$ cat src/rtl/clk_div_ratio_ctrl.sv
// rtl/clk_div_ratio_ctrl.sv - prescale-to-ratio controller with glitch-safe divider ratio swaps
//
// Purpose: maps a UART-style prescale (4/8/16/32) to the integer divider's ratio and
// drives the divider clock enable. A ratio change while running quiesces the divider,
// swaps the ratio, then restarts it after a guard window.
//
// Ports:
//   i_ref_clk      reference clock (also the divider clock)
//   i_rst_n        synchronous active-low reset
//   i_enable       divider enable request
//   i_cfg_valid    prescale offered this cycle
//   i_cfg_prescale requested prescale (legal: 4, 8, 16, 32)
//   o_cfg_ready    config accepted when high together with i_cfg_valid
//   o_cfg_err      one-cycle pulse after an illegal prescale was accepted and dropped
//   o_busy         ratio swap in progress
//   o_div_ratio    division ratio to the divider
//   o_clk_en       clock enable to the divider
module clk_div_ratio_ctrl #(
  parameter int BASE_RATIO    = 32,
  parameter int DEFAULT_RATIO = 1,
  parameter int GUARD_CYCLES  = 4
) (
  input  logic       i_ref_clk,
  input  logic       i_rst_n,
  input  logic       i_enable,
  input  logic       i_cfg_valid,
  input  logic [5:0] i_cfg_prescale,
  output logic       o_cfg_ready,
  output logic       o_cfg_err,
  output logic       o_busy,
  output logic [7:0] o_div_ratio,
  output logic       o_clk_en
);

  typedef enum logic [2:0] {
    ST_IDLE,
    ST_RUN,
    ST_QUIESCE,
    ST_UPDATE,
    ST_RESTART
  } state_t;

  localparam logic [7:0] GUARD_LOAD = 8'(GUARD_CYCLES - 1);

  state_t     state_q, state_d;
  logic [7:0] cnt_q, cnt_d;
  logic [7:0] ratio_q, ratio_d;
  logic [7:0] pend_q, pend_d;
  logic       clk_en_q, clk_en_d;
  logic       ready_q, ready_d;
  logic       busy_q, busy_d;
  logic       err_q, err_d;

  logic       accept;
  logic       legal;
  logic [7:0] mapped;

  always_comb begin
    legal  = 1'b1;
    mapped = ratio_q;
    case (i_cfg_prescale)
      6'd32:   mapped = 8'(BASE_RATIO / 32);
      6'd16:   mapped = 8'(BASE_RATIO / 16);
      6'd8:    mapped = 8'(BASE_RATIO / 8);
      6'd4:    mapped = 8'(BASE_RATIO / 4);
      default: legal  = 1'b0;
    endcase
  end

  assign accept = i_cfg_valid & ready_q;

  always_comb begin
    state_d = state_q;
    cnt_d   = cnt_q;
    ratio_d = ratio_q;
    pend_d  = pend_q;
    err_d   = accept & ~legal;

    case (state_q)
      ST_IDLE: begin
        // Divider is stopped, so the ratio can be loaded without a guard window.
        if (accept && legal) ratio_d = mapped;
        if (i_enable) state_d = ST_RUN;
      end
      ST_RUN: begin
        if (!i_enable) begin
          // Stopping wins over a simultaneous change: load directly on the way to IDLE.
          state_d = ST_IDLE;
          if (accept && legal) ratio_d = mapped;
        end else if (accept && legal && (mapped != ratio_q)) begin
          pend_d  = mapped;
          cnt_d   = GUARD_LOAD;
          state_d = ST_QUIESCE;
        end
      end
      ST_QUIESCE: begin
        if (!i_enable) begin
          ratio_d = pend_q;
          state_d = ST_IDLE;
        end else if (cnt_q == 8'd0) begin
          state_d = ST_UPDATE;
        end else begin
          cnt_d = cnt_q - 8'd1;
        end
      end
      ST_UPDATE: begin
        ratio_d = pend_q;
        if (!i_enable) begin
          state_d = ST_IDLE;
        end else begin
          cnt_d   = GUARD_LOAD;
          state_d = ST_RESTART;
        end
      end
      ST_RESTART: begin
        if (!i_enable) begin
          state_d = ST_IDLE;
        end else if (cnt_q == 8'd0) begin
          state_d = ST_RUN;
        end else begin
          cnt_d = cnt_q - 8'd1;
        end
      end
      default: state_d = ST_IDLE;
    endcase

    // Outputs are registered copies of what the next state implies.
    clk_en_d = (state_d == ST_RUN);
    ready_d  = (state_d == ST_RUN) || (state_d == ST_IDLE);
    busy_d   = ~ready_d;
  end

  always_ff @(posedge i_ref_clk) begin
    if (!i_rst_n) begin
      state_q  <= ST_IDLE;
      cnt_q    <= 8'd0;
      ratio_q  <= 8'(DEFAULT_RATIO);
      pend_q   <= 8'd0;
      clk_en_q <= 1'b0;
      ready_q  <= 1'b1;
      busy_q   <= 1'b0;
      err_q    <= 1'b0;
    end else begin
      state_q  <= state_d;
      cnt_q    <= cnt_d;
      ratio_q  <= ratio_d;
      pend_q   <= pend_d;
      clk_en_q <= clk_en_d;
      ready_q  <= ready_d;
      busy_q   <= busy_d;
      err_q    <= err_d;
    end
  end

  assign o_cfg_ready = ready_q;
  assign o_cfg_err   = err_q;
  assign o_busy      = busy_q;
  assign o_div_ratio = ratio_q;
  assign o_clk_en    = clk_en_q;

endmodule

$ cat config.mk
export PLATFORM = asap7
export DESIGN_NAME = clk_div_ratio_ctrl
export DESIGN_NICKNAME = d
export VERILOG_FILES = /design/src/rtl/clk_div_ratio_ctrl.sv
export SDC_FILE = /design/constraint.sdc
export NUM_CORES = 1
export LEC_CHECK = 0
export ABC_AREA = 1
export CORE_MARGIN = 1
export CORE_UTILIZATION = 40
export CORNER = TC
export CTS_CLUSTER_SIZE = 14
export DETAILED_ROUTE_END_ITERATION = 7
export DONT_BUFFER_PORTS = 1
export GPL_TIMING_DRIVEN = 0
export PLACE_DENSITY = 0.66
export SLEW_MARGIN = 5
export SYNTH_ARGS = -nofsm -noshare
export SYNTH_HDL_FRONTEND = slang
export SYNTH_SLANG_ARGS = --single-unit
$ cat constraint.sdc
# times in ps, capacitances in fF
create_clock -name i_ref_clk -period 295 [get_ports i_ref_clk]
set_input_delay 44.25 -clock i_ref_clk [delete_from_list [all_inputs] [get_ports i_ref_clk]]
set_output_delay 44.25 -clock i_ref_clk [all_outputs]
set_load 0.5 [all_outputs]
$ cat asap7_excerpts/config.mk
# From asap7/config.mk (excerpt)
# A value set with ?= is a default, which the design's own settings replace.
export DONT_USE_CELLS          = *x1p*_ASAP7* *xp*_ASAP7*
export DONT_USE_CELLS          += SDF* ICG*
export IO_PLACER_H             ?= M4
export IO_PLACER_V             ?= M5
export MIN_ROUTING_LAYER       ?= M2
export MIN_CLK_ROUTING_LAYER   ?= M4
export MAX_ROUTING_LAYER       ?= M7
$ cat asap7_excerpts/tech.lef
# From asap7/lef/asap7_tech_1x_201209.lef (excerpt)
LAYER M1
  TYPE ROUTING ;
  DIRECTION VERTICAL ;
  PITCH 0.036 ;
  WIDTH 0.018 ;
END M1
LAYER M2
  TYPE ROUTING ;
  DIRECTION HORIZONTAL ;
  WIDTH 0.018 ;
  PITCH 0.045 0.036 ;
END M2
LAYER M3
  TYPE ROUTING ;
  DIRECTION VERTICAL ;
  PITCH 0.036 ;
  WIDTH 0.018 ;
END M3
LAYER M4
  TYPE ROUTING ;
  DIRECTION HORIZONTAL ;
  PITCH 0.048 ;
  WIDTH 0.024 ;
END M4
LAYER M5
  TYPE ROUTING ;
  DIRECTION VERTICAL ;
  PITCH 0.048 ;
  WIDTH 0.024 ;
END M5
LAYER M6
  TYPE ROUTING ;
  DIRECTION HORIZONTAL ;
  PITCH 0.064 ;
  WIDTH 0.032 ;
END M6
LAYER M7
  TYPE ROUTING ;
  DIRECTION VERTICAL ;
  PITCH 0.064 ;
  WIDTH 0.032 ;
  TYPE ROUTING ;
  DIRECTION VERTICAL ;
END M7
# From asap7/lef/asap7sc7p5t_28_R_1x_220121a.lef (excerpt)
SITE asap7sc7p5t
  CLASS CORE ;
  SIZE 0.054 BY 0.270 ;
END asap7sc7p5t
$ cat asap7_excerpts/setRC.tcl
# From asap7/setRC.tcl (excerpt)
# Resistance in kohm and capacitance in fF, per um of wire. Final timing uses extracted values instead.
set_layer_rc -layer M2 -resistance 4.62311E-02 -capacitance 1.84542E-01
set_layer_rc -layer M3 -resistance 3.63251E-02 -capacitance 1.53955E-01
set_layer_rc -layer M4 -resistance 2.03083E-02 -capacitance 1.89434E-01
set_layer_rc -layer M5 -resistance 1.93005E-02 -capacitance 1.71593E-01
set_layer_rc -layer M6 -resistance 1.18619E-02 -capacitance 1.76146E-01
set_layer_rc -layer M7 -resistance 1.25311E-02 -capacitance 1.47030E-01
set_wire_rc -signal -resistance 3.23151E-02 -capacitance 1.73323E-01
set_wire_rc -clock -resistance 5.13971E-02 -capacitance 1.44549E-01
$ cat asap7_excerpts/cells.lib
/* An excerpt, not the whole library; the values are those that the flow read. It holds, for a
   selection of cell families, the type with the most instances after synthesis (run 1). Some cells
   of the worst setup path after synthesis (run 1) are included. Delay tables are given for some
   arcs of that path, cut to the rows and columns near its slews and loads. Further tables are
   examples, with their first few index points only. Units and nominal conditions, the same in each
   file, are given once. Other cells, attributes and tables are omitted. */
/* asap7/lib/NLDM/asap7sc7p5t_INVBUF_RVT_TT_nldm_220122.lib.gz */
library (asap7sc7p5t_INVBUF_RVT_TT_nldm_211120) {
  delay_model : table_lookup;
  capacitive_load_unit (1,ff);
  leakage_power_unit : "1pW";
  time_unit : "1ps";
  voltage_unit : "1V";
  input_threshold_pct_fall : 50;
  input_threshold_pct_rise : 50;
  nom_temperature : 25;
  nom_voltage : 0.7;
  output_threshold_pct_fall : 50;
  output_threshold_pct_rise : 50;
  slew_lower_threshold_pct_fall : 10;
  slew_lower_threshold_pct_rise : 10;
  slew_upper_threshold_pct_fall : 90;
  slew_upper_threshold_pct_rise : 90;
  operating_conditions (PVT_0P7V_25C) {
    process : 1;
    temperature : 25;
    voltage : 0.7;
  }
  lu_table_template (delay_template_7x7_x1) {
    variable_1 : input_net_transition;
    variable_2 : total_output_net_capacitance;
  }
  cell (BUFx6f_ASAP7_75t_R) {
    area : 0.1458;
    pin (Y) {
      direction : output;
      function : "A";
      max_capacitance : 184.32;
      timing () {
        related_pin : "A";
        timing_sense : positive_unate;
        timing_type : combinational;
        cell_fall (delay_template_7x7_x1) {
          index_1 ("20, 40");
          index_2 ("5.76, 11.52");
          values ( \
            "23.4789, 27.2467", \
            "29.6023, 33.501" \
          );
        }
      }
    }
    pin (A) {
      direction : input;
      capacitance : 1.20287;
    }
  }
  cell (INVx1_ASAP7_75t_R) {
    area : 0.04374;
    leakage_power () {
      value : 51.1588;
    }
    pin (Y) {
      direction : output;
      function : "!A";
      max_capacitance : 46.08;
    }
    pin (A) {
      direction : input;
      capacitance : 0.619928;
    }
  }
}
/* asap7/lib/NLDM/asap7sc7p5t_OA_RVT_TT_nldm_211120.lib.gz */
library (asap7sc7p5t_OA_RVT_TT_nldm_211120) {
  lu_table_template (delay_template_7x7_x1) {
    variable_1 : input_net_transition;
    variable_2 : total_output_net_capacitance;
  }
  cell (OA21x2_ASAP7_75t_R) {
    area : 0.10206;
    pin (Y) {
      direction : output;
      function : "(A1 * B) + (A2 * B)";
      max_capacitance : 92.16;
      timing () {
        related_pin : "A1";
        timing_sense : positive_unate;
        timing_type : combinational;
        cell_rise (delay_template_7x7_x1) {
          index_1 ("20, 40, 80");
          index_2 ("1.44, 2.88, 5.76");
          values ( \
            "25.8528, 29.4723, 35.859", \
            "31.4207, 35.1185, 41.488", \
            "39.0918, 42.889, 49.3248" \
          );
        }
      }
    }
    pin (A1) {
      direction : input;
      capacitance : 0.554684;
    }
    pin (A2) {
      direction : input;
      capacitance : 0.584891;
    }
    pin (B) {
      direction : input;
      capacitance : 0.572654;
    }
  }
}
/* asap7/lib/NLDM/asap7sc7p5t_SEQ_RVT_TT_nldm_220123.lib */
library (asap7sc7p5t_SEQ_RVT_TT_nldm_220123) {
  lu_table_template (delay_template_7x7) {
    variable_1 : input_net_transition;
    variable_2 : total_output_net_capacitance;
  }
  power_lut_template (passive_power_template_7x1) {
    variable_1 : input_transition_time;
  }
  cell (DFFHQNx1_ASAP7_75t_R) {
    area : 0.2916;
    leakage_power () {
      value : 229.737;
    }
    pin (QN) {
      direction : output;
      function : "IQN";
      max_capacitance : 46.08;
      timing () {
        related_pin : "CLK";
        timing_sense : non_unate;
        timing_type : rising_edge;
        cell_fall (delay_template_7x7) {
          index_1 ("5, 10, 20");
          index_2 ("1.44, 2.88, 5.76");
          values ( \
            "50.6291, 58.9449, 71.3712", \
            "52.3665, 60.6831, 73.1098", \
            "55.6394, 63.9543, 76.3841" \
          );
        }
      }
    }
    pin (CLK) {
      direction : input;
      capacitance : 0.474736;
      internal_power () {
        when : "(!D * !QN)";
        fall_power (passive_power_template_7x1) {
          index_1 ("5, 10");
          values ( \
            "0.573837, 0.570405" \
          );
        }
      }
    }
    pin (D) {
      direction : input;
      capacitance : 0.558822;
    }
    ff (IQN,IQNN) {
      clocked_on : "CLK";
      next_state : "!D";
    }
  }
}
/* asap7/lib/NLDM/asap7sc7p5t_SIMPLE_RVT_TT_nldm_211120.lib.gz */
library (asap7sc7p5t_SIMPLE_RVT_TT_nldm_211120) {
  lu_table_template (delay_template_7x7_x1) {
    variable_1 : input_net_transition;
    variable_2 : total_output_net_capacitance;
  }
  power_lut_template (power_template_7x7_x1) {
    variable_1 : input_transition_time;
    variable_2 : total_output_net_capacitance;
  }
  cell (AND2x2_ASAP7_75t_R) {
    area : 0.08748;
    pin (Y) {
      direction : output;
      function : "(A * B)";
      max_capacitance : 92.16;
      timing () {
        related_pin : "B";
        timing_sense : positive_unate;
        timing_type : combinational;
        cell_fall (delay_template_7x7_x1) {
          index_1 ("5, 10, 20, 40");
          index_2 ("1.44, 2.88");
          values ( \
            "19.0076, 22.1021", \
            "20.6979, 23.8095", \
            "24.3725, 27.4639", \
            "30.8326, 34.0313" \
          );
        }
      }
    }
    pin (A) {
      direction : input;
      capacitance : 0.483326;
    }
    pin (B) {
      direction : input;
      capacitance : 0.526322;
    }
  }
  cell (NAND2x1_ASAP7_75t_R) {
    area : 0.08748;
    pin (Y) {
      direction : output;
      function : "(!A) + (!B)";
      max_capacitance : 46.08;
      timing () {
        related_pin : "B";
        timing_sense : negative_unate;
        timing_type : combinational;
        cell_rise (delay_template_7x7_x1) {
          index_1 ("10, 20, 40");
          index_2 ("2.88, 5.76");
          values ( \
            "19.0423, 30.5922", \
            "22.6515, 34.1504", \
            "29.8862, 41.8162" \
          );
        }
      }
    }
    pin (A) {
      direction : input;
      capacitance : 0.990183;
    }
    pin (B) {
      direction : input;
      capacitance : 0.990331;
    }
  }
  cell (NOR2x1_ASAP7_75t_R) {
    area : 0.08748;
    leakage_power () {
      value : 82.0628;
    }
    pin (Y) {
      direction : output;
      function : "(!A * !B)";
      max_capacitance : 46.08;
      timing () {
        related_pin : "B";
        timing_sense : negative_unate;
        timing_type : combinational;
        cell_fall (delay_template_7x7_x1) {
          index_1 ("10, 20, 40");
          index_2 ("1.44, 2.88");
          values ( \
            "11.5417, 16.4448", \
            "14.8341, 19.867", \
            "19.5744, 26.2043" \
          );
        }
      }
      internal_power () {
        related_pin : "B";
        rise_power (power_template_7x7_x1) {
          index_1 ("5, 10");
          index_2 ("0.72, 1.44");
          values ( \
            "0.228081, 0.232551", \
            "0.22085, 0.227728" \
          );
        }
      }
    }
    pin (A) {
      direction : input;
      capacitance : 1.00136;
    }
    pin (B) {
      direction : input;
      capacitance : 1.01718;
    }
  }
  cell (OR3x1_ASAP7_75t_R) {
    area : 0.08748;
    pin (Y) {
      direction : output;
      function : "(A) + (B) + (C)";
      max_capacitance : 46.08;
      timing () {
        related_pin : "A";
        timing_sense : positive_unate;
        timing_type : combinational;
        cell_rise (delay_template_7x7_x1) {
          index_1 ("20, 40");
          index_2 ("0.72, 1.44, 2.88");
          values ( \
            "17.8554, 20.9173, 26.7486", \
            "21.6362, 24.7738, 30.6284" \
          );
        }
      }
    }
    pin (A) {
      direction : input;
      capacitance : 0.591509;
    }
    pin (B) {
      direction : input;
      capacitance : 0.553062;
    }
    pin (C) {
      direction : input;
      capacitance : 0.553348;
    }
  }
}
After elaboration in Yosys (flattened, before gate mapping)
Cells that the tools add are included.
- register bits after elaboration: 31
- output and inout port bits: 12
- input bits: 10
- logic and storage cells: 64
- add/subtract/negate cells: 1
- bitwise operators: 4
- reduce and logical (&&, ||, !) cells: 13
- muxes and demuxes: 21
- eq/ne operators: 17
- operator list (operator ; number):
    $mux 8 ; 8
    $pmux 8 s4 ; 2
    $mux 3 ; 8
    $pmux 8 s3 ; 1
    $pmux 3 s5 ; 1
    $ne 2x2->1 const B ; 6
    $logic_not 8->1 ; 1
    $ne 8x8->1 ; 1
    $sub 8x1->8 const B ; 1
    $eq 3x1->1 const B ; 2
    $eq 3x2->1 const B ; 2
    $eq 6x3->1 const B ; 1
    $eq 6x4->1 const B ; 1
    $eq 6x5->1 const B ; 1
    $eq 6x6->1 const B ; 1
    $logic_not 3->1 ; 2
    $reduce_and 3->1 ; 2
    $reduce_and 6->1 ; 1
    $reduce_bool 4->1 ; 1
    $reduce_or 4->1 ; 1
    $eq 3x3->1 const B ; 1
    $reduce_bool 3->1 ; 1
    $and 1x1->1 ; 2
    $logic_and 1x1->1 ; 2
    other kinds (5) ; 6

Logic depth before layout (Yosys ltp)
Gate-level depths: netlist (run 1).
- word-level depth: 11
- gate-level depth with buffers: 13

Worst setup path before layout (run 1)
OpenSTA, ideal clock, no wires.
- kind: reg2reg
- start: reg cnt_q[0]
- end: reg cnt_q[7]
- data required time: 274.6 ps
- setup time: 20.4 ps
- clock period less this slack: 333.9 ps
- cell stages (with the launch flop): 12
- data arrival time: 313.5 ps
- slack: -38.9 ps
- path through: DFFHQNx1 NAND2x1 NOR2x1 NAND2x1 OR3x1 NOR2x1 NAND2x1 OA21x2 OAI21x1 BUFx6f AND2x2 NOR2x2
- word-level cells in the longest chain between the ends: 4
- elaborated cells between the ends (all ways): 7
- those cells by class: add/sub: 1; eq/ne: 1; mux: 3; reduce/logical: 2
- RTL lines (what ; RTL line ; RTL):
    from (decl) ; 46 ; logic [7:0] cnt_q, cnt_d;
    from (signal assigned) ; 145 ; cnt_q <= cnt_d;
    $sub 8x1->8 ; 103, 121 ;
    $mux 8 ; 100, 118 ;
    $mux 8 ; 116 ; if (!i_enable) begin
    $pmux 8 s3 ; 79 ; case (state_q)
Several ways; a longest one is shown, not always the timed one. The select of a mux whose other input is x is not followed.
A chain may end at the register's enable or synchronous reset.

Worst setup path in the final report (run 1)
- start: reg cnt_q[0]
- end: reg cnt_q[1]
Same word-level chain as after synthesis.

Cells and area after synthesis (run 1), for the excerpt's cell types
- instances and area (cell type ; number ; area of all instances (um^2)):
    INVx1 ; 39 ; 1.706
    DFFHQNx1 ; 31 ; 9.040
    NOR2x1 ; 24 ; 2.100
    NAND2x1 ; 18 ; 1.575
    AND2x2 ; 17 ; 1.487
    OA21x2 ; 9 ; 0.919
    OR3x1 ; 6 ; 0.525
    BUFx6f ; 2 ; 0.292
    types not in the excerpt (17) ; 101 ; 11.387
    all cells ; 247 ; 29.029

Slew, load and delay along the worst setup path after synthesis (run 1)
OpenSTA, ideal clock, no wires.
- kind: reg2reg
- clock arrival at the launching flip-flop: 0.0 ps
- arcs (cell type ; arc ; transitions ; input slew (ps) ; load capacitance (fF) ; arc delay (ps) ; arrival at the output (ps)):
    DFFHQNx1 ; CLK to QN ; rise to fall ; 0.0 ; 3.00 ; 57.7 ; 57.7
    NAND2x1 ; A to Y ; fall to rise ; 35.7 ; 2.16 ; 27.2 ; 84.9
    NOR2x1 ; B to Y ; rise to fall ; 30.9 ; 1.58 ; 18.0 ; 102.9
    NAND2x1 ; B to Y ; fall to rise ; 18.6 ; 3.20 ; 23.4 ; 126.4
    OR3x1 ; A to Y ; rise to rise ; 37.6 ; 2.64 ; 29.2 ; 155.6
    NOR2x1 ; B to Y ; rise to fall ; 26.4 ; 2.09 ; 18.9 ; 174.4
    NAND2x1 ; B to Y ; fall to rise ; 21.0 ; 3.26 ; 24.5 ; 199.0
    OA21x2 ; A1 to Y ; rise to rise ; 38.0 ; 1.25 ; 30.4 ; 229.3
    OAI21x1 ; B to Y ; rise to fall ; 12.1 ; 4.36 ; 21.0 ; 250.4
    BUFx6f ; A to Y ; fall to fall ; 34.5 ; 8.67 ; 29.9 ; 280.3
    AND2x2 ; B to Y ; fall to fall ; 15.2 ; 1.93 ; 23.7 ; 303.9
    NOR2x2 ; A to Y ; fall to rise ; 12.0 ; 0.56 ; 9.6 ; 313.5
- data arrival time: 313.5 ps
- data required time: 274.6 ps
- slack: -38.9 ps

==> impl_summary.md, run 1 <==
GRT
The wire length of the first global-routing pass is 830 um. The M3 layer usage reported by global route is 0.117. The M4 track demand over resource is 0.0184. The maximum number of pins on one net before global-route repair is 11. The via count of the first global-routing pass is 1936. The total overflow reported by the global router is 0.

The total routing usage reported by global routing is 0.0574. The busiest layer in global routing is M2. For this run, global-route usage on M2 was measured as 0.124.

Synthesis
Synthesis produced a netlist with a net count of 257. The mean post-synth cell area is 0.118 um^2. The post-synthesis instance total is 247.

In this run the cell area of the synthesized design comes to 29.0 um^2. Counting flops and latches in the post-synthesis netlist gives 31. For this run, the number of Yosys warnings is 1. Counting distinct cell types in the post-synthesis netlist gives 25. The part of the Yosys area used for sequential elements is 0.311.

Drt
The number of iterations in the first detailed-routing pass is 2. The vias after detailed routing is 2012. After detailed routing, the total wire length is 499 um. Dividing the detail-routed wire length by the instance count gives 1.48 um. The violation count after the first detailed-route iteration is 36. Using the TritonRoute via totals, the vias-per-cell ratio works out to 5.95. The final routed DRC violation total is 0. The count of nets left with antenna violations once routing finished came out at 0.

Worst setup path
The most critical setup path has its startpoint at cnt_q[0]. The slowest cell on the critical path is DFFHQNx1. The signal arrival time at the worst endpoint is 343 ps. The endpoint identified for the worst register-to-register timing path is cnt_q[1]. Broken down by cell family, the worst path's largest delay share belongs to simple AND/OR/NAND/NOR gates.

Across all register-to-register paths, the minimum setup slack is -7 ps. The total buffers and inverters traversed by the critical path is 2. The startpoint identified for the worst register-to-register timing path is cnt_q[0]. In this run the worst setup path terminates at cnt_q[1].

In this run the number of cells on the critical path is 12. The depth of the worst register-to-register path is 12. The type of destination of the critical path is a flip-flop. The critical path class is reg2reg. The critical path goes through NAND2x1, NOR2x1, NAND2x1, OR3x1, NOR2x1, NAND2x1, OA21x2, OAI21x1, BUFx6f, BUFx6f, OAI21x1, NOR2x1. Along the worst path, the maximum fanout reaches 7. The worst setup path is launched from a flip-flop. The required arrival time at the worst endpoint is 336 ps. For this run, the slowest stage of the critical path takes 65 ps.

STA
The ratio of final minimum period to clock period is 1.02. Measured against its own limit, the worst slew margin works out to 0.751. The number of pins with negative max-slew slack in the final report is 0.

The final count of hold timing violations is 0. The final-layout setup total negative slack is -40.1 ps. Setup repair after global routing could not meet its margin everywhere. The upper clock frequency limit is 3.31 GHz. The time the final worst path needs with I/O delays and setup is 302 ps.

The worst setup margin is -7.11 ps. For the final database, setup skew stands at 6.44 ps. The transition at the pin with the smallest max-transition slack is 79.6 ps. The count of final setup violators is 7.

Placement
The cell total after placement is 309. The quantity of I/O buffers inserted on ports is 0. Detailed placement finished with a half-perimeter wire length of 369 um.

The global placer's final weighted congestion is 0.525. In this run the cell area measured after placement is 31.2 um^2.

Finish
The library cells used most frequently in the layout, excluding fill and tap cells, are 37 x INVx1, 31 x DFFHQNx1, 22 x NOR2x1, 22 x AO21x1, 19 x AOI21x1. Of the cells placed in the final design, the portion with a size suffix greater than 1 is 0.308. The finished cells cover 34.0 um^2. After the flow finishes, the layout carries non-filler instances totaling 338.

The final layout contains 285 nets. 0 antenna diodes ended up in the layout. The library cell used most frequently in the layout, excluding fill and tap cells, is INVx1. The area growth from synthesis to layout is 17.1%. The final core utilization is 0.479.

Clock network
The clock tree from TritonCTS is done. The clock root buffer is BUFx2. The insertion delay of the later-clocked pin in the worst-skew pair is 53 ps. The worst-case clock buffer depth is 2. The clock net sink count is 31.

In this run, CTS created clock tree buffers numbering 5. After clock tree synthesis, the clock-pin slew on the worst setup and hold paths is 35 ps. In this run the number of H-tree levels came out at 2.

Status
The flow ran to the end, but the final reports show violations. The checks that failed: setup timing.

Floorplanning
The floorplan step set the die width to 10.5 um. The core region is 71.0 um^2. The top-level I/O count is 22. The floorplan step defined a die boundary enclosing 111 um^2. The number of standard-cell rows in the floorplan is 31.

The starting density of the core is 0.409. The floorplan die height is 10.5 um.

Min path
The path class of the tightest hold or removal check is in2reg.

Power and ir drop
Summing internal, switching and leakage power gives 0.275 mW. Power spread over the standard cell area amounts to 8100 nW/um^2. The static leakage is 32.1 nW. IR analysis of the VDD net gives a maximum drop of 2140 uV.

Job
The tool flagged a number of max-cap violations equal to 0.
synthesized netlist by cell type:
| cell | count | share of area |
|---|---|---|
| INVx1 | 39 | 0.059 |
| NOR2x1 | 24 | 0.072 |
| AOI21x1 | 19 | 0.076 |
| NAND2x1 | 18 | 0.054 |
| AOI22x1 | 1 | 0.0050 |
| INVx2 | 3 | 0.0060 |
| OA22x2 | 1 | 0.0050 |
| NAND2x2 | 3 | 0.015 |
| BUFx2 | 2 | 0.0050 |
| AO21x1 | 22 | 0.066 |
| AND4x1 | 1 | 0.0035 |
| NAND3x1 | 6 | 0.033 |
| AND3x1 | 9 | 0.027 |
| INVx3 | 1 | 0.0025 |
| BUFx3 | 1 | 0.0030 |
| AND2x2 | 17 | 0.051 |
| NOR2x2 | 10 | 0.050 |
| AOI211x1 | 3 | 0.018 |
| OR3x1 | 6 | 0.018 |
| OR2x2 | 2 | 0.0060 |
| NOR3x1 | 1 | 0.0055 |
| OA21x2 | 9 | 0.032 |
| BUFx6f | 2 | 0.010 |
| DFFHQNx1 | 31 | 0.31 |
| OAI21x1 | 16 | 0.064 |
where the power goes:
part / switching, mW / internal (mW) / leakage (nW)
Combinational: 0.0323 / 0.0278 / 24.4
Sequential: 0.00244 / 0.128 / 6.82
Clock: 0.0458 / 0.0389 / 0.861
Total: 0.0805 / 0.195 / 32.1
kinds of logic (layout without fill, tap and decap cells):
kind of cell           count (synthesis)  count (layout)  synth area share
DFF                                   31              31             0.311
buffers and inverters                 48              77            0.0854
AOI/OAI and AO/OA                     71              71             0.267
and+or+nand+nor                       97              97             0.337
worst min path at each step:
stage / startpoint / endpoint / cells after the start
finish: i_rst_n / o_cfg_ready / 2
global route: i_rst_n / o_cfg_ready / 2
CTS: i_rst_n / o_cfg_ready / 2
detailed placement: i_enable / state_q[0] / 2
global placement: i_enable / state_q[0] / 2
floorplan: i_enable / state_q[0] / 2
layout make-up:
| cell class | instances | area [um^2] |
|---|---|---|
| Sequential cell | 31 | 9.04 |
| Inverter | 43 | 2.00 |
| Clock inverter | 1 | 0.0729 |
| Fill cell | 369 | 37.0 |
| Timing Repair Buffer | 21 | 2.00 |
| Multi-Input combinational cell | 168 | 17.8 |
| Tap cell | 62 | 1.81 |
| Clock buffer | 7 | 0.685 |
| Buffer | 5 | 0.583 |
per-stage QoR:
step / worst slack [ps] / hold WS, ps
finish: -7.11 / 4.17
global route: -18.8 / 2.30
CTS: -12.9 / 4.23
detailed placement: -62.1 / 61.6
global placement: -58.3 / 61.1
floorplan: -36.4 / 59.1
state kept, by name, summed over array words and instances (netlist names):
| name | flops |
|---|---|
| cnt_q | 8 |
| o_busy | 1 |
| o_cfg_err | 1 |
| o_cfg_ready | 1 |
| o_clk_en | 1 |
| o_div_ratio | 8 |
| pend_q | 8 |
| state_q | 3 |
what timing repair did:
| action | in CTS | in global routing |
|---|---|---|
| pin swaps | 6 | 5 |
| setup buffers | 13 | 7 |
| endpoints found under the hold margin | 1 | 0 |
| hold buffers | 1 | 0 |
| setup endpoints to repair | 16 | 16 |
| resized for setup | 1 | 0 |
metal layers:
metal	routed length (um)	vias to the layer above
M7	0	-
M6	0	0
M1	-	848
M3	249	74
M2	199	1071
M5	17	0
M4	32	19
No activity file was read; power rests on OpenSTA's default activity.
==> inputs of run 2 (changes only) <==
Settings changed: CTS_BUF_LIST set to BUFx8_ASAP7_75t_R.
==> impl_summary.md, run 2 (synthesis results as in run 1) <==
Clock network
The number of CTS-inserted buffers is 5 (unchanged). The clock root buffer is BUFx8. The clock input transition at the sequential cells of the worst setup and hold paths came to 15 ps (-20 ps). The worst-case clock buffer depth is 2 (unchanged). The clock net sink count came to 31 (unchanged). The insertion delay of the later-clocked pin in the worst-skew pair is 47 ps (-6 ps). The number of hold buffers added after cts came to 0 (-1). The H-tree depth is 2 (unchanged). TritonCTS built the clock tree.

GRT
The via count of the first global-routing pass was 1923 (-0.67%). The M2 routing resource usage after global routing is 0.124 (+0.000330). The total overflow reported by the global router is 0 (unchanged). The maximum number of pins on one net before global-route repair is 11 (unchanged).

The total routing usage reported by global routing came to 0.0573 (-0.000129). The M3 layer usage reported by global route is 0.114 (-0.00225). The M4 track demand over resource is 0.0191 (+0.000735).

The busiest layer in global routing is M2. The wire length of the first global-routing pass was 825 um (-0.60%).

Power and ir drop
The cell area power density is 9140 nW/um^2 (+13%). The power dissipated by switching net loads is 0.0820 mW (+1.9%). The worst ir drop on vdd came to 2560 uV (+20%). The proportion of total power due to net switching is 0.264 (-0.0289). The sequential cell fraction of total power is 0.425 (-0.049).

The static leakage came to 32.0 nW (-0.50%). The clock group share of total power is 0.380 (+0.072). The combinational power share was 0.195 (-0.024).

The internal power of the cells is 0.229 mW (+18%).

Worst setup path
Walking the worst path, the cells encountered are NAND2x1, NOR2x1, NAND2x1, OR3x1, NOR2x1, NAND2x1, OA21x2, OAI21x1, BUFx6f, AND2x2, NOR2x2. The largest stage delay on the critical path is 58 ps (-8 ps). The required arrival time at the worst endpoint is 330 ps (-5 ps). STA classifies the critical path endpoint as a flip-flop. STA classifies the critical path startpoint as a flip-flop. The slowest cell on the critical path is DFFHQNx1. The signal arrival time at the worst endpoint came to 325 ps (-18 ps). In this design, the critical path's most frequently occurring cell is NAND2x1. The top fanout value on the critical path is 5 (-2). The setup path with the least slack is of type reg2reg.

Floorplanning
The standard cell core area is 71.0 um^2 (unchanged). The starting density of the core is 0.409 (unchanged). The top-level I/O count is 22 (unchanged). The chip width is 10.5 um (unchanged). The number of standard-cell rows in the floorplan is 31 (unchanged). The die area is 111 um^2 (unchanged).

The floorplan die height is 10.5 um (unchanged).

Drt
The total length of routed wires was 490 um (-1.8%). The remaining number of nets flagged by the antenna check after routing is 0 (unchanged). The violation count after the first detailed-route iteration is 51 (+42%). The vias after detailed routing was 2007 (-0.25%). The number of iterations in the first detailed-routing pass is 2 (unchanged). The routed length per placed instance was 1.47 um (-0.33%). The final routed DRC violation total is 0 (unchanged).

The vias per cell came to 6.03 (+1.2%).

Job
The max capacitance violation total is 0 (unchanged).

Finish
The final core utilization came to 0.480 (+0.000822). The antenna cell count is 0 (unchanged). The number of nets in the final layout is 280 (-1.8%). Leaving out fill and tap cells, the most frequent cells in the layout are 37 x INVx1, 31 x DFFHQNx1, 22 x NOR2x1, 22 x AO21x1, 19 x AOI21x1.

The most common cell after layout, fill and taps aside is INVx1. The fraction of final layout cells with drive strength greater than 1 came to 0.295 (-0.0128). The growth of design area from synthesis to finish is 17.3%.

STA
Setup repair after global routing could not meet its margin everywhere. The number of pins with negative max-slew slack in the final report was 0 (unchanged). The worst setup skew after layout is 2.61 ps (-3.84 ps).

The worst-case headroom to the max-slew limit is 0.754 (+0.00300). The time the final worst path needs with I/O delays and setup was 290 ps (-12.5 ps). The final-layout setup total negative slack is 0 ps (+40.1 ps). The count of final setup violators is 0 (-7). The final count of hold timing violations came to 0 (unchanged).

The ratio of final minimum period to clock period is 0.982 (-0.0424). The upper clock frequency limit is 3.45 GHz (+4.3%). The transition at the pin with the smallest max-transition slack was 78.7 ps (-0.961 ps).

Placement
The detailed placer's ending HPWL is 369 um (unchanged). The quantity of I/O buffers inserted on ports was 0 (unchanged). The global placer's final weighted congestion is 0.525 (unchanged).

Status
The run finished with clean final reports.

Min path
The worst hold path class is in2reg.
[run 2: layout make-up]
| class | count | area, um^2 |
|---|---|---|
| Multi-Input combinational cell | 168 | 18.0 |
| Timing Repair Buffer | 16 | 1.46 |
| Fill cell | 372 | 36.9 |
| Tap cell | 62 | 1.81 |
| Buffer | 5 | 0.583 |
| Clock inverter | 2 | 0.131 |
| Inverter | 43 | 2.00 |
| Clock buffer | 6 | 1.05 |
| Sequential cell | 31 | 9.04 |
[run 2: final timing paths]
check / startpoint / end / slack (ps) / cells past startpoint
max: cnt_q[0] / cnt_q[7] / 5 / 11
max reg2reg: cnt_q[0] / cnt_q[7] / 5 / 11
min: i_enable / state_q[0] / 11 / 2
min reg2reg: pend_q[4] / pend_q[4] / 63 / 2
[run 2: repair_timing]
item	CTS	global route
gates cloned	1	0
endpoints found under the setup margin	16	16
gates resized for setup	0	5
setup buffers	11	4
pin swaps	6	5
endpoints found under the hold margin	0	0
[run 2: worst max-delay path: cells and delay by family, from the launching register on]
kind	cells	cell delay, ps
DFF	1	58
AOI/OAI and AO/OA	2	46
buffers and inverters	1	28
and+or+nand+nor	8	144
[run 2: layer usage]
| metal | part of all wire | routed length (um) |
|---|---|---|
| M2 | 0.41 | 200 |
| M3 | 0.49 | 240 |
| M4 | 0.065 | 32 |
| M5 | 0.033 | 16 |
| M6 | 0 | 0 |
| M7 | 0 | 0 |
[run 2: power groups by stage]
stage / Combinational (mW) / Sequential [mW] / Clock [mW]
3_5_place_dp: 0.0494 / 0.136 / 0
5_1_grt: 0.0635 / 0.132 / 0.124
4_1_cts: 0.0577 / 0.132 / 0.120
3_3_place_gp: 0.0491 / 0.136 / 0
6_report: 0.0607 / 0.132 / 0.118
2_1_floorplan: 0.0459 / 0.136 / 0
[run 2: stage by stage]
stage,power (mW),hold WS (ps),std cells,worst slack (ps),area (um^2)
floorplan,0.182,59.1,247,-36.4,29.4
global placement,0.185,61.1,309,-58.3,31.2
detailed placement,0.186,61.6,309,-62.1,31.2
CTS,0.310,10.1,329,0.233,33.4
global route,0.319,10.6,333,-6.49,34.0
finish,0.311,10.6,333,5.38,34.0
==> inputs of run 3 (changes only) <==
Settings changed: CELL_PAD_IN_SITES_DETAIL_PLACEMENT set to 0, CELL_PAD_IN_SITES_GLOBAL_PLACEMENT set to 2, CORE_UTILIZATION 40 to 37, PLACE_DENSITY 0.66 to 0.85, RECOVER_POWER set to 100.
==> impl_summary.md, run 3 (synthesis results as in run 1) <==
Status
The run finished, with violations left. The final reports fail on setup timing.

Finish
The library cells used most frequently in the layout, excluding fill and tap cells, are 38 x INVx1, 30 x DFFHQNx1, 23 x NOR2x1, 22 x AO21x1, 19 x AOI21x1. The number of nets in the final layout is 280 (unchanged). Leaving out fill and tap cells, the most frequent cell in the layout is INVx1. The count of filler cells inserted in the layout was 408 (+9.7%). The growth of design area from synthesis to finish came to 17.2% (about the same).

The antenna cell count is 0 (unchanged). The fraction of final layout cells with drive strength greater than 1 was 0.292 (-0.00369).

Clock network
The number of CTS-inserted buffers came to 5 (unchanged). The insertion delay of the later-clocked pin in the worst-skew pair is 47 ps (about the same). The clock input transition at the sequential cells of the worst setup and hold paths is 14 ps (about the same).

The H-tree depth is 2 (unchanged). The clock net sink count is 31 (unchanged). The worst-case clock buffer depth is 2 (unchanged). The clock root buffer is BUFx8. The number of hold buffers added after cts is 0 (unchanged). The clock tree from TritonCTS is done.

STA
The worst setup margin is -1.78 ps (-7.16 ps). The upper clock frequency limit is 3.37 GHz (-2.4%). The count of final setup violators is 6 (+6). The ratio of final minimum period to clock period is 1.01 (+0.0243).

The time the final worst path needs with I/O delays and setup was 297 ps (+7.16 ps). The final-layout setup total negative slack was -6.27 ps (-6.27 ps). The number of pins with negative max-slew slack in the final report is 0 (unchanged). The transition at the pin with the smallest max-transition slack is 82.3 ps (+3.65 ps).

The worst-case headroom to the max-slew limit is 0.743 (-0.0114). The worst setup skew after layout is 2.17 ps (-0.432 ps). Setup repair after global routing could not meet its margin everywhere.

The final count of hold timing violations is 0 (unchanged).

Worst setup path
The type of destination of the critical path is a flip-flop. The depth of the worst register-to-register path came to 11 (unchanged). The top fanout value on the critical path came to 5 (unchanged). The required arrival time at the worst endpoint came to 330 ps (about the same). The signal arrival time at the worst endpoint came to 332 ps (+6 ps). The critical path launch point type is a flip-flop. The critical path class is reg2reg.

Drt
The number of iterations in the first detailed-routing pass came to 3 (+1). The routed length per placed instance came to 1.51 um (+2.6%). The final routed DRC violation total is 0 (unchanged). The remaining number of nets flagged by the antenna check after routing is 0 (unchanged).

The vias after detailed routing is 1948 (-2.9%). The total length of routed wires is 506 um (+3.3%). The violation count after the first detailed-route iteration is 18 (-65%). The vias per cell is 5.81 (-3.5%).

Floorplanning
The chip width was 10.9 um (+3.2%). The floorplan die height is 10.9 um (+3.2%). The top-level I/O count is 22 (unchanged). The starting density of the core is 0.382 (-0.0274). The standard cell core area is 76.0 um^2 (+7.2%).

The die area is 118 um^2 (+6.5%). The number of standard-cell rows in the floorplan is 32 (+3.2%).

GRT
The total overflow reported by the global router came to 0 (unchanged). The wire length of the first global-routing pass is 833 um (+0.97%). The maximum number of pins on one net before global-route repair came to 11 (unchanged). The total routing usage reported by global routing is 0.0543 (-0.00298). The via count of the first global-routing pass is 1902 (-1.1%).

Placement
The minimum setup slack after placement came to -63.1 ps (-0.957 ps). The detailed placer's ending HPWL is 371 um (+0.52%). The quantity of I/O buffers inserted on ports is 0 (unchanged). The global placer's final weighted congestion is 0.524 (-0.27%).

Power and ir drop
The static leakage is 31.7 nW (-0.91%). The cell area power density is 9330 nW/um^2 (+2.1%). The worst ir drop on vdd is 2040 uV (-20%).

Min path
The worst hold path class is in2reg. The depth of the worst hold-timing path is 2 (unchanged).

Job
The max capacitance violation total is 0 (unchanged).
## run 3: repair_timing
action | CTS | global route
gates cloned | 1 | 0
gates resized for setup | 1 | 3
setup buffers | 9 | 6
pin swaps | 4 | 5
endpoints found under the setup margin | 16 | 16
## run 3: final cells by class
cell class              instances  area, um^2  area share
well taps                      64        1.87      0.0549
flip-flops and latches         31        9.05       0.266
clock inverters                 1      0.0437     0.00129
clock buffers                   7        1.22      0.0360
multi-input cells             168        17.9       0.525
repair buffers                 16        1.39      0.0407
inverters                      43        2.00      0.0587
plain buffers                   5       0.583      0.0171
## run 3: worst max-delay path, stage by stage (launching register included)
cell      delay, ps
DFFHQNx1         57
NAND2x1          27
NOR2x1           21
NAND2x1          18
OR3x1            24
NOR2x1           16
NAND2x1          16
OA21x2           26
OAI21x1          19
BUFx6f           26
AND2x2           22
NOR2x2           10
## run 3: stage by stage
step	cells	utilization	power [mW]	hold WS (ps)	area, um^2
after floorplan	247	-	0.182	59.1	29.4
after global placement	311	0.411	0.186	61.5	31.2
after detailed placement	311	0.411	0.186	61.8	31.2
after CTS	329	0.439	0.317	10.2	33.4
after global routing	335	0.447	0.327	11.3	34.0
final	335	0.447	0.317	11.2	34.0
## run 3: path summary, 6_finish.rpt
check	from	end	slack, ps
max	cnt_q[0]	cnt_q[7]	-2
min	i_enable	state_q[0]	11
max reg2reg	cnt_q[0]	cnt_q[7]	-2
min reg2reg	pend_q[5]	pend_q[5]	62
## run 3: routing by layer
| metal | global-route usage | routed length (um) | vias up |
|---|---|---|---|
| M2 | 0.117 | 212 | 1043 |
| M1 | - | - | 838 |
| M4 | 0.0191 | 29 | 16 |
| M7 | 0 | 0 | - |
| M3 | 0.111 | 252 | 51 |
| M5 | 0.0163 | 11 | 0 |
| M6 | 0 | 0 | 0 |
## run 3: report_power, final
group          total [mW]  switching (mW)  leakage (nW)  internal [mW]
sequential          0.133         0.00296          6.88          0.130
combinational      0.0595          0.0318          23.1         0.0276
clock               0.125          0.0445          1.70         0.0807
